### src/rtl/timer_cnt_gen.sv
// Count-signal generator for an 8051-style timer: prescales the clock into machine
// cycles, synchronises Tx/INTx, and emits one increment pulse per qualified event.
module timer_cnt_gen #(
  parameter int CLK_PER_MC  = 12,
  parameter int SYNC_STAGES = 2
) (
  input  logic clk,
  input  logic rst,
  input  logic tr,
  input  logic gate,
  input  logic ct_sel,
  input  logic int_n_pin,
  input  logic t_pin,
  output logic mc_tick,
  output logic run,
  output logic cnt_sig
);

  localparam int PW = (CLK_PER_MC > 1) ? $clog2(CLK_PER_MC) : 1;
  localparam logic [PW-1:0] LAST = PW'(CLK_PER_MC - 1);

  logic [PW-1:0]          r_presc;
  logic                   r_mc_tick;
  logic                   r_run;
  logic                   r_cnt_sig;
  logic                   r_t_samp;
  logic [SYNC_STAGES-1:0] r_t_sync;
  logic [SYNC_STAGES-1:0] r_int_sync;
  logic                   w_t_sync;
  logic                   w_int_sync;
  logic                   w_fall;

  assign w_t_sync   = r_t_sync[SYNC_STAGES-1];
  assign w_int_sync = r_int_sync[SYNC_STAGES-1];
  // t_samp holds Tx as seen at the previous tick, so a fall spans one machine cycle.
  assign w_fall     = r_mc_tick & r_t_samp & ~w_t_sync;

  always_ff @(posedge clk or posedge rst) begin
    if (rst) begin
      r_presc   <= '0;
      r_mc_tick <= 1'b0;
    end else begin
      r_mc_tick <= (r_presc == LAST);
      if (r_presc == LAST) r_presc <= '0;
      else                 r_presc <= r_presc + 1'b1;
    end
  end

  // Pins idle high, so the chains reset to 1 and no edge is seen on release.
  always_ff @(posedge clk or posedge rst) begin
    if (rst) begin
      r_t_sync   <= '1;
      r_int_sync <= '1;
      r_t_samp   <= 1'b1;
    end else begin
      r_t_sync   <= {r_t_sync[SYNC_STAGES-2:0], t_pin};
      r_int_sync <= {r_int_sync[SYNC_STAGES-2:0], int_n_pin};
      if (r_mc_tick) r_t_samp <= w_t_sync;
    end
  end

  always_ff @(posedge clk or posedge rst) begin
    if (rst) begin
      r_run     <= 1'b0;
      r_cnt_sig <= 1'b0;
    end else begin
      r_run <= tr & (~gate | w_int_sync);
      if (ct_sel) r_cnt_sig <= w_fall & r_run;
      else        r_cnt_sig <= r_mc_tick & r_run;
    end
  end

  assign mc_tick = r_mc_tick;
  assign run     = r_run;
  assign cnt_sig = r_cnt_sig;

endmodule

### config.mk
export PLATFORM = asap7
export DESIGN_NAME = timer_cnt_gen
export DESIGN_NICKNAME = d
export VERILOG_FILES = /design/src/rtl/timer_cnt_gen.sv
export SDC_FILE = /design/constraint.sdc
export NUM_CORES = 1
export LEC_CHECK = 0
export ABC_AREA = 1
export BUFFER_PORTS_ARGS = -buffer_cell BUFx3_ASAP7_75t_R
export CAP_MARGIN = 10
export CORE_MARGIN = 3
export CORE_UTILIZATION = 25
export CORNER = BC
export CTS_BUF_LIST = BUFx8_ASAP7_75t_R
export CTS_CLUSTER_DIAMETER = 25
export DETAILED_ROUTE_END_ITERATION = 10
export PLACE_DENSITY = 0.49
export REMOVE_ABC_BUFFERS = 1
export SLEW_MARGIN = 20
export SYNTH_ARGS = -nofsm -noshare
export SYNTH_HDL_FRONTEND = slang
export SYNTH_SLANG_ARGS = --single-unit
### constraint.sdc
# times in ps, capacitances in fF
create_clock -name clk -period 110 [get_ports clk]
set_input_delay 16.5 -clock clk [delete_from_list [all_inputs] [get_ports clk]]
set_output_delay 16.5 -clock clk [all_outputs]
set_load 1 [all_outputs]
== Yosys cells after proc, flatten, opt, wreduce, memory -nomap -nowiden ==
Cells that the tools add are included.

* Register bits: 12
* Bits in latches: 0
* RAM bits: 0
* ROM bits: 0
* Bits of input ports: 7
* Output and inout bits: 3
* Logic and storage cells: 19
* Memories: 0

* $add $sub $neg: 1
* Multiply operators: 0
* Div/mod/pow operators: 0
* $lt $le $gt $ge: 0
* Equal/unequal tests: 1
* Shifts and indexed selects: 0
* Multiplexer cells: 2
* Bitwise operators: 8
* Reduce and logical (&&, ||, !) cells: 0

{| class="wikitable"
|+ Operators with widths
! cell !! count
|-
| 1-bit AND || 5
|-
| 4-bit by 1-bit adder with 4-bit output, second input constant || 1
|-
| 4-bit equality test, second input constant || 1
|-
| 4-bit two-way mux || 1
|-
| 1-bit inverter || 2
|-
| 1-bit two-way mux || 1
|-
| 1-bit bitwise OR || 1
|}

== Logic depth before layout (Yosys ltp) ==
Gate-level depths: netlist of run 1.

* Depth after elaboration: 4
* Depth in mapped cells: 4

== Least setup slack after synthesis of run 1 ==
Ideal clock, no wire load.

* Path kind: reg-to-reg
* Start: reg r_presc[0]
* End: reg r_presc[2]
* Arrival: 96.5 ps
* Required time: 95.1 ps
* Path slack: -1.4 ps
* Cell stages (with the launch flop): 4
* Path buffers: 0
* Clock period less this slack: 111.4 ps
* Path through: DFFASRHQNx1 > NOR2x2 > XOR2x1 > NOR2x2

* Word-level cells in the longest chain between the ends: 2
* Elaborated cells between the ends (all ways): 3

{| class="wikitable"
|+ RTL lines
! element !! line !! text
|-
| from (decl) || 22 || <nowiki>logic [PW-1:0] r_presc;</nowiki>
|-
| from (signal assigned) || 45 || <nowiki>else r_presc <= r_presc + 1'b1;</nowiki>
|-
| 4-bit by 1-bit adder with 4-bit output / 4-bit equality test (equally long branches) || 45, 44 ||
|-
| 4-bit two-way mux (*) || 44 || <nowiki>if (r_presc == LAST) r_presc <= '0;</nowiki>
|}

Mark *: on every way between the ends. The rest lies on a longest branch, timed or not.
A chain may end at the register's enable or synchronous reset.

== Worst setup path in the final report of run 1 ==
* Start: reg r_run, in the netlist run
* End: out run

{| class="wikitable"
|+ RTL lines
! element !! line !! text
|-
| from (decl) || 24 || <nowiki>logic r_run;</nowiki>
|-
| from (signal assigned) || 67 || <nowiki>r_run <= tr & (~gate | w_int_sync);</nowiki>
|-
| to (decl) || 15 || <nowiki>output logic run,</nowiki>
|}

No word-level cell between the ends.

==> flow_summary.json, run 1 <==
{
  "outcome": "finished, violations left",
  "violations": "negative setup slack",
  "cts_tree": "done",
  "initial_core_util_pct": 27.0,
  "cap_viol_max_count": 0,
  "routed_wl_um": 106,
  "cp_top_family": "flip-flops",
  "clock_latency_ps": 32,
  "max_freq_mhz": 9030,
  "synth_top_area_share_pct": 66.8,
  "drtAntennaViolNets": 0,
  "rsz0062_at_grt": "true",
  "register_area_um2": 4.55,
  "cts_max_level": 1,
  "multiInputGateArea_um2": 1.72,
  "slew_violations": 0,
  "worst-path-buf-inv": 2,
  "numCtsBuffers": 3,
  "cpMaxStageDelayCell": "DFFASRHQNx1",
  "io_buffer_count": 9,
  "drt_first_pass_iters": 2,
  "cts_root_buffer": "BUFx8",
  "hold_violations": 0,
  "total_power_uw": 332,
  "clock-sinks": 12,
  "path_clk_slew_ps": 8,
  "boundaryPins": 10,
  "drive_above_1_share_pct": 48.7,
  "cts_resized": 0,
  "place_area_um2": 9.48,
  "setup_viol": 2,
  "p_leak_uw": 0.00504,
  "tightest_slew_ps": 63.6,
  "grt_overflow": 0,
  "syn_area_um2": 6.81,
  "cp_data_required_time_ps": 94,
  "row_count": 18,
  "endpoint_kind": "output pin",
  "ys_ff_latch": 12,
  "cts_buffer_depth": 2,
  "gp_congestion": 0.450,
  "place_ws_ps": 2.04,
  "synth_top_cell_by_area": "DFFASRHQNx1",
  "diodes": 0,
  "dp_hpwl_um": 88.4,
  "arrival_ps": 94,
  "min_path_type": "input port to flip-flop",
  "via_per_inst": 3.54,
  "post-route-drc-count": 0,
  "fp.dieH_um": 11.2,
  "finalCritPeriodShare_pct": 101,
  "placed_cells": 98,
  "track_usage_pct": 1.20,
  "cp_slowest_stage_delay_ps": 41,
  "worst_setup_path_start_kind": "flip-flop",
  "core_um2": 25.2,
  "postLayoutCellArea_um2": 10.9,
  "whs_ps": 0.532,
  "cp_max_fo": 2,
  "cp_cell_sequence": "INVx2 > BUFx3",
  "p_per_area_nw_per_um2": 30600,
  "synth_area_leaders": "DFFASRHQNx1 (67%), NOR2x2 (6.4%), INVx1 (3.9%), NOR2x1 (3.9%), AOI21x1 (3.4%)",
  "maxSlewHeadroom_pct": 80.1,
  "dieArea_um2": 126,
  "grt_pass1_vias": 376,
  "ys_types": 13,
  "syn_to_final_growth_pct": 59.5,
  "crit_type": "flip-flop to output pin",
  "syn_avg_cell_area_um2": 0.179,
  "grt_pass1_wl_um": 181,
  "vias": 397,
  "ys_warn_count": 1,
  "final.min_clock_period_ps": 111,
  "skew_ps": 0.498,
  "synth-seq-area-share_pct": 66.8,
  "fillers": 142,
  "vdd_drop_max_mv": 12.5,
  "fp.dieW_um": 11.2,
  "synthCells": 38,
  "final_cells": 112,
  "final.setup.worst_slack_ps": -0.785,
  "grt_max_degree": 10,
  "final_nets": 85,
  "drtIter0Drc": 9,
  "wire_per_inst_um": 0.946
}
layout by cell type (no fill, tap or decap), drive strengths merged:
cell type / instances
TIEHI: 12
OA21: 1
AO21: 1
INV: 10
BUF: 27
AOI21: 2
DFFASRHQN: 12
NOR2: 6
OR2: 1
NAND2: 2
XOR2: 2
synth_stat cells:
master,count
OR2x2,1
AO21x1,1
INVx2,4
NOR2x2,3
OA21x2,1
DFFASRHQNx1,12
NOR2x1,3
NAND2x1,2
AOI21x1,2
XOR2x1,1
TIEHIx1,1
XOR2x2,1
INVx1,6
per-layer routing:
layer  GRT usage (%)  up-vias  routed length [um]
M1                 -      170                   -
M2              1.99      204                  36
M3              1.76       18                  42
M4              1.69        5                  19
M5             0.676        0                   8
M6                 0        0                   0
M7                 0        -                   0
state kept, by name (all words and copies together), names as in the netlist:
register / count
mc_tick: 1
r_t_sync: 2
r_int_sync: 2
r_t_samp: 1
cnt_sig: 1
run: 1
r_presc: 4
path summary, 6_finish.rpt:
| kind | startpoint | end | slack [ps] | cells past startpoint |
|---|---|---|---|---|
| worst max-delay path | run | run | -0.8 | 2 |
| worst min-delay path | ct_sel | cnt_sig | 0.5 | 3 |
| worst max register to register | r_presc[1] | r_presc[2] | 1 | 3 |
| worst min register to register | r_t_sync[0] | r_t_sync[1] | 31 | 1 |
| max in group asynchronous | rst | mc_tick | 59 | 4 |
| min in group asynchronous | rst | r_presc[1] | 8 | 3 |
tightest hold or removal path: stages:
cell and delay (ps):
BUFx3 9, OA21x2 12, NOR2x1 6
final cells by class:
type / instances / area share (%)
clock buffer: 3 / 4.83
inverter: 10 / 4.56
multi-input combinational: 15 / 15.8
sequential: 12 / 41.9
tap: 36 / 9.66
tie: 12 / 4.83
timing repair buffer: 24 / 18.4
metrics by stage:
| step | util, % | setup TNS (ps) |
|---|---|---|
| floorplan | - | -1.41 |
| global placement | 37.6 | 0 |
| detailed placement | 37.6 | 0 |
| CTS | 42.4 | -3.37 |
| global route | 43.1 | -7.78 |
| finish | 43.1 | -1.15 |
power by group:
part | switching (uW) | internal [uW]
Sequential | 2.16 | 123
Combinational | 14.2 | 17.6
Clock | 52.3 | 123
Total | 68.6 | 263
cell families after synthesis:
group,Yosys count,share of synthesized area [%]
other,1,0.642
AND/OR/NAND/NOR,9,14.1
AO/OA/AOI/OAI,4,6.21
buffers and inverters,10,7.28
flip-flops,12,66.8
XOR/XNOR,2,4.93
repair_timing:
action                                  in CTS  in global routing
hold buffers                                 7                  0
hold endpoints to repair                     6                  0
setup buffers                                2                  2
gates cloned                                 0                  0
pin swaps                                    0                  1
endpoints found under the setup margin       2                  3
Note: power is estimated with default switching activity, not from simulation.
==> inputs of run 2 (changes only) <==
- REMOVE_ABC_BUFFERS: 1 -> unset
- SKIP_LAST_GASP: unset -> 1
==> run 2 against run 1 <==
The run still ends with negative setup slack unresolved. Clock skew rose by 0.29 ps. Die area did not move. Critical path depth did not move. Worst hold slack got worse by 0.18 ps. Critical path type unchanged. Highest routed layer unchanged.
==> flow_summary.json, run 2 (same netlist as run 1, synthesis figures left out) <==
{
  "dieArea_um2": 126,
  "numCtsBuffers": 3,
  "initial_core_util_pct": 27.0,
  "endpoint_kind": "output pin",
  "layout_commonest_cell": "BUFx3",
  "drtIter0Drc": 18,
  "max_freq_mhz": 8990,
  "skew_ps": 0.788,
  "final_nets": 85,
  "rsz0062_at_grt": "true",
  "worst-path-buf-inv": 2,
  "hold_violations": 0,
  "cts_max_level": 1,
  "violations": "negative setup slack",
  "cp_top_family": "flip-flops",
  "diodes": 0,
  "final.min_clock_period_ps": 111,
  "p_per_area_nw_per_um2": 30800,
  "boundaryPins": 10,
  "vdd_drop_max_mv": 8.17,
  "grt_pass1_wl_um": 195,
  "grt_overflow": 0,
  "maxSlewHeadroom_pct": 80.2,
  "whs_ps": 0.350,
  "postLayoutCellArea_um2": 10.8,
  "finalCritPeriodShare_pct": 101,
  "final.setup.worst_slack_ps": -1.27,
  "setup_viol": 2,
  "cp_slowest_stage_delay_ps": 42,
  "largestRegisters": "r_presc (4), r_int_sync (2), r_t_sync (2)",
  "cp_data_required_time_ps": 94,
  "track_usage_pct": 1.33,
  "routed_wl_um": 114,
  "tightest_slew_ps": 63.5,
  "clock-sinks": 12,
  "placed_cells": 98,
  "row_count": 18,
  "p_leak_uw": 0.00502,
  "worst_setup_path_start_kind": "flip-flop",
  "cap_viol_max_count": 0,
  "cts_tree": "done",
  "final_cells": 112,
  "regMostFlops": "r_presc",
  "drtAntennaViolNets": 0,
  "crit_type": "flip-flop to output pin",
  "grt_pass1_vias": 434,
  "fillers": 143,
  "drive_above_1_share_pct": 48.7,
  "cts_resized": 0,
  "grt_max_degree": 10,
  "drt_first_pass_iters": 2,
  "vias": 417,
  "gp_congestion": 0.449,
  "largest_reg_flops": 4,
  "cts_buffer_depth": 2,
  "fin_util_pct": 43.1,
  "core_um2": 25.2,
  "cpMaxStageDelayCell": "DFFASRHQNx1",
  "cts_root_buffer": "BUFx8",
  "place_area_um2": 9.48,
  "multiInputGateArea_um2": 1.72,
  "wire_per_inst_um": 1.02,
  "register_area_um2": 4.55,
  "final_cell_mix": "BUFx3 (16), DFFASRHQNx1 (12), TIEHIx1 (12)",
  "cp_max_fo": 2,
  "min_path_type": "input port to flip-flop",
  "slew_violations": 0,
  "syn_to_final_growth_pct": 59.3,
  "total_power_uw": 334,
  "arrival_ps": 95,
  "post-route-drc-count": 0,
  "dp_hpwl_um": 90.3,
  "fp.dieW_um": 11.2,
  "outcome": "finished, violations left",
  "path_clk_slew_ps": 9,
  "fp.dieH_um": 11.2,
  "clock_latency_ps": 32,
  "io_buffer_count": 9,
  "via_per_inst": 3.72,
  "cp_cell_sequence": "INVx2 > BUFx3"
}
## run 2: changes by cell type in the layout (fill, tap and decap cells not counted)
cell   before  now
BUFx3      17   16
BUFx2       7    8
## run 2: metal layers
| layer | vias to the layer above | share of wire, % | wire length [um] | global-route usage [%] |
|---|---|---|---|---|
| M1 | 169 | - | - | - |
| M2 | 222 | 34 | 39 | 2.30 |
| M3 | 17 | 39 | 45 | 1.91 |
| M4 | 9 | 15 | 17 | 1.40 |
| M5 | 0 | 9.6 | 11 | 1.13 |
| M6 | 0 | 0 | 0 | 0 |
| M7 | - | 0 | 0 | 0 |
## run 2: cell type report
type | instances | share of cell area [%]
Sequential cell | 12 | 41.9
Tap cell | 36 | 9.68
Inverter | 10 | 4.57
Timing Repair Buffer | 24 | 18.3
Multi-Input combinational cell | 15 | 15.9
Clock buffer | 3 | 4.84
Tie cell | 12 | 4.84
## run 2: metrics by stage
stage	TNS, ps	setup slack, ps
floorplan	-0.645	-0.645
global placement	0	2.81
detailed placement	0	1.49
CTS	-3.53	-1.82
global route	-9.49	-4.23
finish	-2.03	-1.27
## run 2: power by group
group | internal [uW] | leakage, uW | switching, uW
clock | 123 | 0.000457 | 54.9
sequential | 123 | 0.00136 | 2.19
combinational | 17.1 | 0.00320 | 14.1
## run 2: worst paths after layout
check	cells past startpoint	slack, ps	from	to
setup / recovery	2	-1	run	run
hold / removal	3	0.4	ct_sel	cnt_sig
setup reg to reg	3	1	r_presc[0]	r_presc[2]
hold reg to reg	1	32	r_t_sync[0]	r_t_sync[1]
max in group asynchronous	4	59	rst	r_presc[3]
min in group asynchronous	3	7	rst	r_presc[0]
## run 2: worst register-to-register path: cells and delay by family (launching register included)
kind / cells / stage delay [ps]
DFF: 1 / 48
and+or+nand+nor: 2 / 25
xor gates and xnor gates: 1 / 23
## run 2: timing repair
action	CTS	global route
setup buffers	2	1
setup endpoints to repair	2	3
hold buffers	8	0
endpoints found under the hold margin	6	0
==> inputs of run 3 (changes only) <==
- CAP_MARGIN: 10 -> 15
- PLACE_DENSITY: 0.49 -> 0.47
- RECOVER_POWER: unset -> 100
==> run 3 against run 2 <==
The run still ends with negative setup slack unresolved. Register-to-register slack hardly changed. Sequential share of layout area is 0.056 points lower. Routed wire length is 3.5% lower. Final cell count stayed put. Fmax hardly changed. Global-route usage hardly changed. Critical path depth stayed put. First-iteration DRC count is 11% lower. Worst setup slack worse by 0.092 ps.
==> flow_summary.json, run 3 (same netlist as run 1, synthesis figures left out) <==
{
  "routed_wl_um": 110,
  "drt-m2-wl_um": 43,
  "cap_viol_max_count": 0,
  "initial_core_util_pct": 27.0,
  "outcome": "finished, violations left",
  "slew_violations": 0,
  "core_um2": 25.2,
  "crit_type": "flip-flop to output pin",
  "vdd_drop_max_mv": 9.88,
  "grt_pass1_wl_um": 186,
  "row_count": 18,
  "drtAntennaViolNets": 0,
  "p_leak_uw": 0.00495,
  "drtIter0Drc": 16,
  "final_nets": 84,
  "violations": "negative setup slack",
  "vias": 397,
  "grt_use_m2_pct": 2.25,
  "numCtsBuffers": 3,
  "clock-sinks": 12,
  "setup_viol": 2,
  "fp.dieH_um": 11.2,
  "cts_max_level": 1,
  "max_freq_mhz": 8980,
  "placed_cells": 98,
  "endpoint_kind": "output pin",
  "skew_ps": 0.694,
  "grt_use_m4_pct": 1.34,
  "cp_max_fo": 2,
  "path_clk_slew_ps": 9,
  "total_power_uw": 378,
  "use_m3_pct": 1.98,
  "boundaryPins": 10,
  "io_buffer_count": 9,
  "maxSlewHeadroom_pct": 80.2,
  "p_per_area_nw_per_um2": 34800,
  "dieArea_um2": 126,
  "cpMaxStageDelayCell": "DFFASRHQNx1",
  "clock_latency_ps": 32,
  "grt_max_degree": 10,
  "min_path_type": "input port to flip-flop",
  "gp_congestion": 0.446,
  "fp.dieW_um": 11.2,
  "finalCritPeriodShare_pct": 101,
  "cp_data_required_time_ps": 94,
  "place_ws_ps": 1.66,
  "cp_top_family": "flip-flops",
  "syn_to_final_growth_pct": 59.5,
  "cts_root_buffer": "BUFx8",
  "post-route-drc-count": 0,
  "final_cells": 112,
  "grt_pass1_vias": 426,
  "rsz0062_at_grt": "true",
  "largest_reg_flops": 4,
  "diodes": 0,
  "layout_commonest_cell": "BUFx2",
  "dp_hpwl_um": 91.8,
  "grt_overflow": 0,
  "via_per_inst": 3.54,
  "drt_first_pass_iters": 2,
  "regMostFlops": "r_presc",
  "top_usage_layer": "M2",
  "cts_buffer_depth": 2,
  "worst_setup_path_start_kind": "flip-flop",
  "final.min_clock_period_ps": 111,
  "final_cell_mix": "BUFx2 (13), DFFASRHQNx1 (12), TIEHIx1 (12)",
  "cts_resized": 0,
  "hold_violations": 0,
  "cts_tree": "done",
  "worst-path-buf-inv": 2,
  "final.setup.worst_slack_ps": -1.37,
  "drive_above_1_share_pct": 48.7,
  "tightest_slew_ps": 63.3,
  "wire_per_inst_um": 0.982,
  "m3_length_um": 44,
  "largestRegisters": "r_presc (4), r_int_sync (2), r_t_sync (2)",
  "wl_m4_um": 16,
  "track_usage_pct": 1.29,
  "cp_cell_sequence": "INVx2 > BUFx3",
  "cp_slowest_stage_delay_ps": 41,
  "arrival_ps": 95
}
[run 3: changes by cell type in the layout (fill, tap and decap cells not counted)]
cell,previous run,this run
BUFx8,3,4
BUFx2,8,13
BUFx3,16,10
[run 3: worst reg2reg max path, stage delays in order (launching register included)]
cell	delay [ps]
DFFASRHQNx1	48
NOR2x2	16
XOR2x1	23
NOR2x2	8
[run 3: power by group]
group / internal (uW) / switching (uW) / leakage [uW] / total [uW]
Combinational: 16.0 / 14.1 / 0.00297 / 30.1
Sequential: 123 / 2.18 / 0.00136 / 125
Clock: 164 / 59.2 / 0.000609 / 223
[run 3: what timing repair did]
action,4_1_cts,5_1_grt
hold endpoints to repair,6,0
hold buffers,8,0
pin swaps,0,1
setup buffers,1,1
gates cloned,0,0
endpoints found under the setup margin,2,4
[run 3: final timing paths]
path | start | endpoint | slack [ps] | cells past startpoint
setup / recovery | mc_tick | mc_tick | -1 | 2
hold / removal | ct_sel | cnt_sig | 0.9 | 3
setup reg to reg | r_presc[1] | r_presc[2] | 2 | 3
hold reg to reg | r_t_sync[0] | r_t_sync[1] | 32 | 1
max in group asynchronous | rst | r_presc[3] | 57 | 4
min in group asynchronous | rst | r_presc[1] | 8 | 3
[run 3: per-stage QoR]
step	setup TNS (ps)	hold slack (ps)	area, um^2	utilization (%)
after detailed placement	0	16.9	9.48	37.6
after floorplan	-0.645	6.53	7.29	-
after global placement	0	16.8	9.48	37.6
after CTS	-5.75	0.638	10.8	43.1
after global routing	-9.28	0.670	10.9	43.1
final	-2.31	0.854	10.9	43.1
[run 3: final cells by class]
| class | instances | area, um^2 |
|---|---|---|
| Fill cell | 147 | 14.3 |
| Sequential cell | 12 | 4.55 |
| Timing Repair Buffer | 23 | 1.82 |
| Multi-Input combinational cell | 15 | 1.72 |
| Tap cell | 36 | 1.05 |
| Clock buffer | 4 | 0.700 |
| Tie cell | 12 | 0.525 |
| Inverter | 10 | 0.496 |
[run 3: metal layers]
metal / up-vias / share of wire (%)
M1: 168 / -
M2: 209 / 39
M3: 12 / 40
M4: 8 / 15
M5: 0 / 5.5
M6: 0 / 0
M7: - / 0
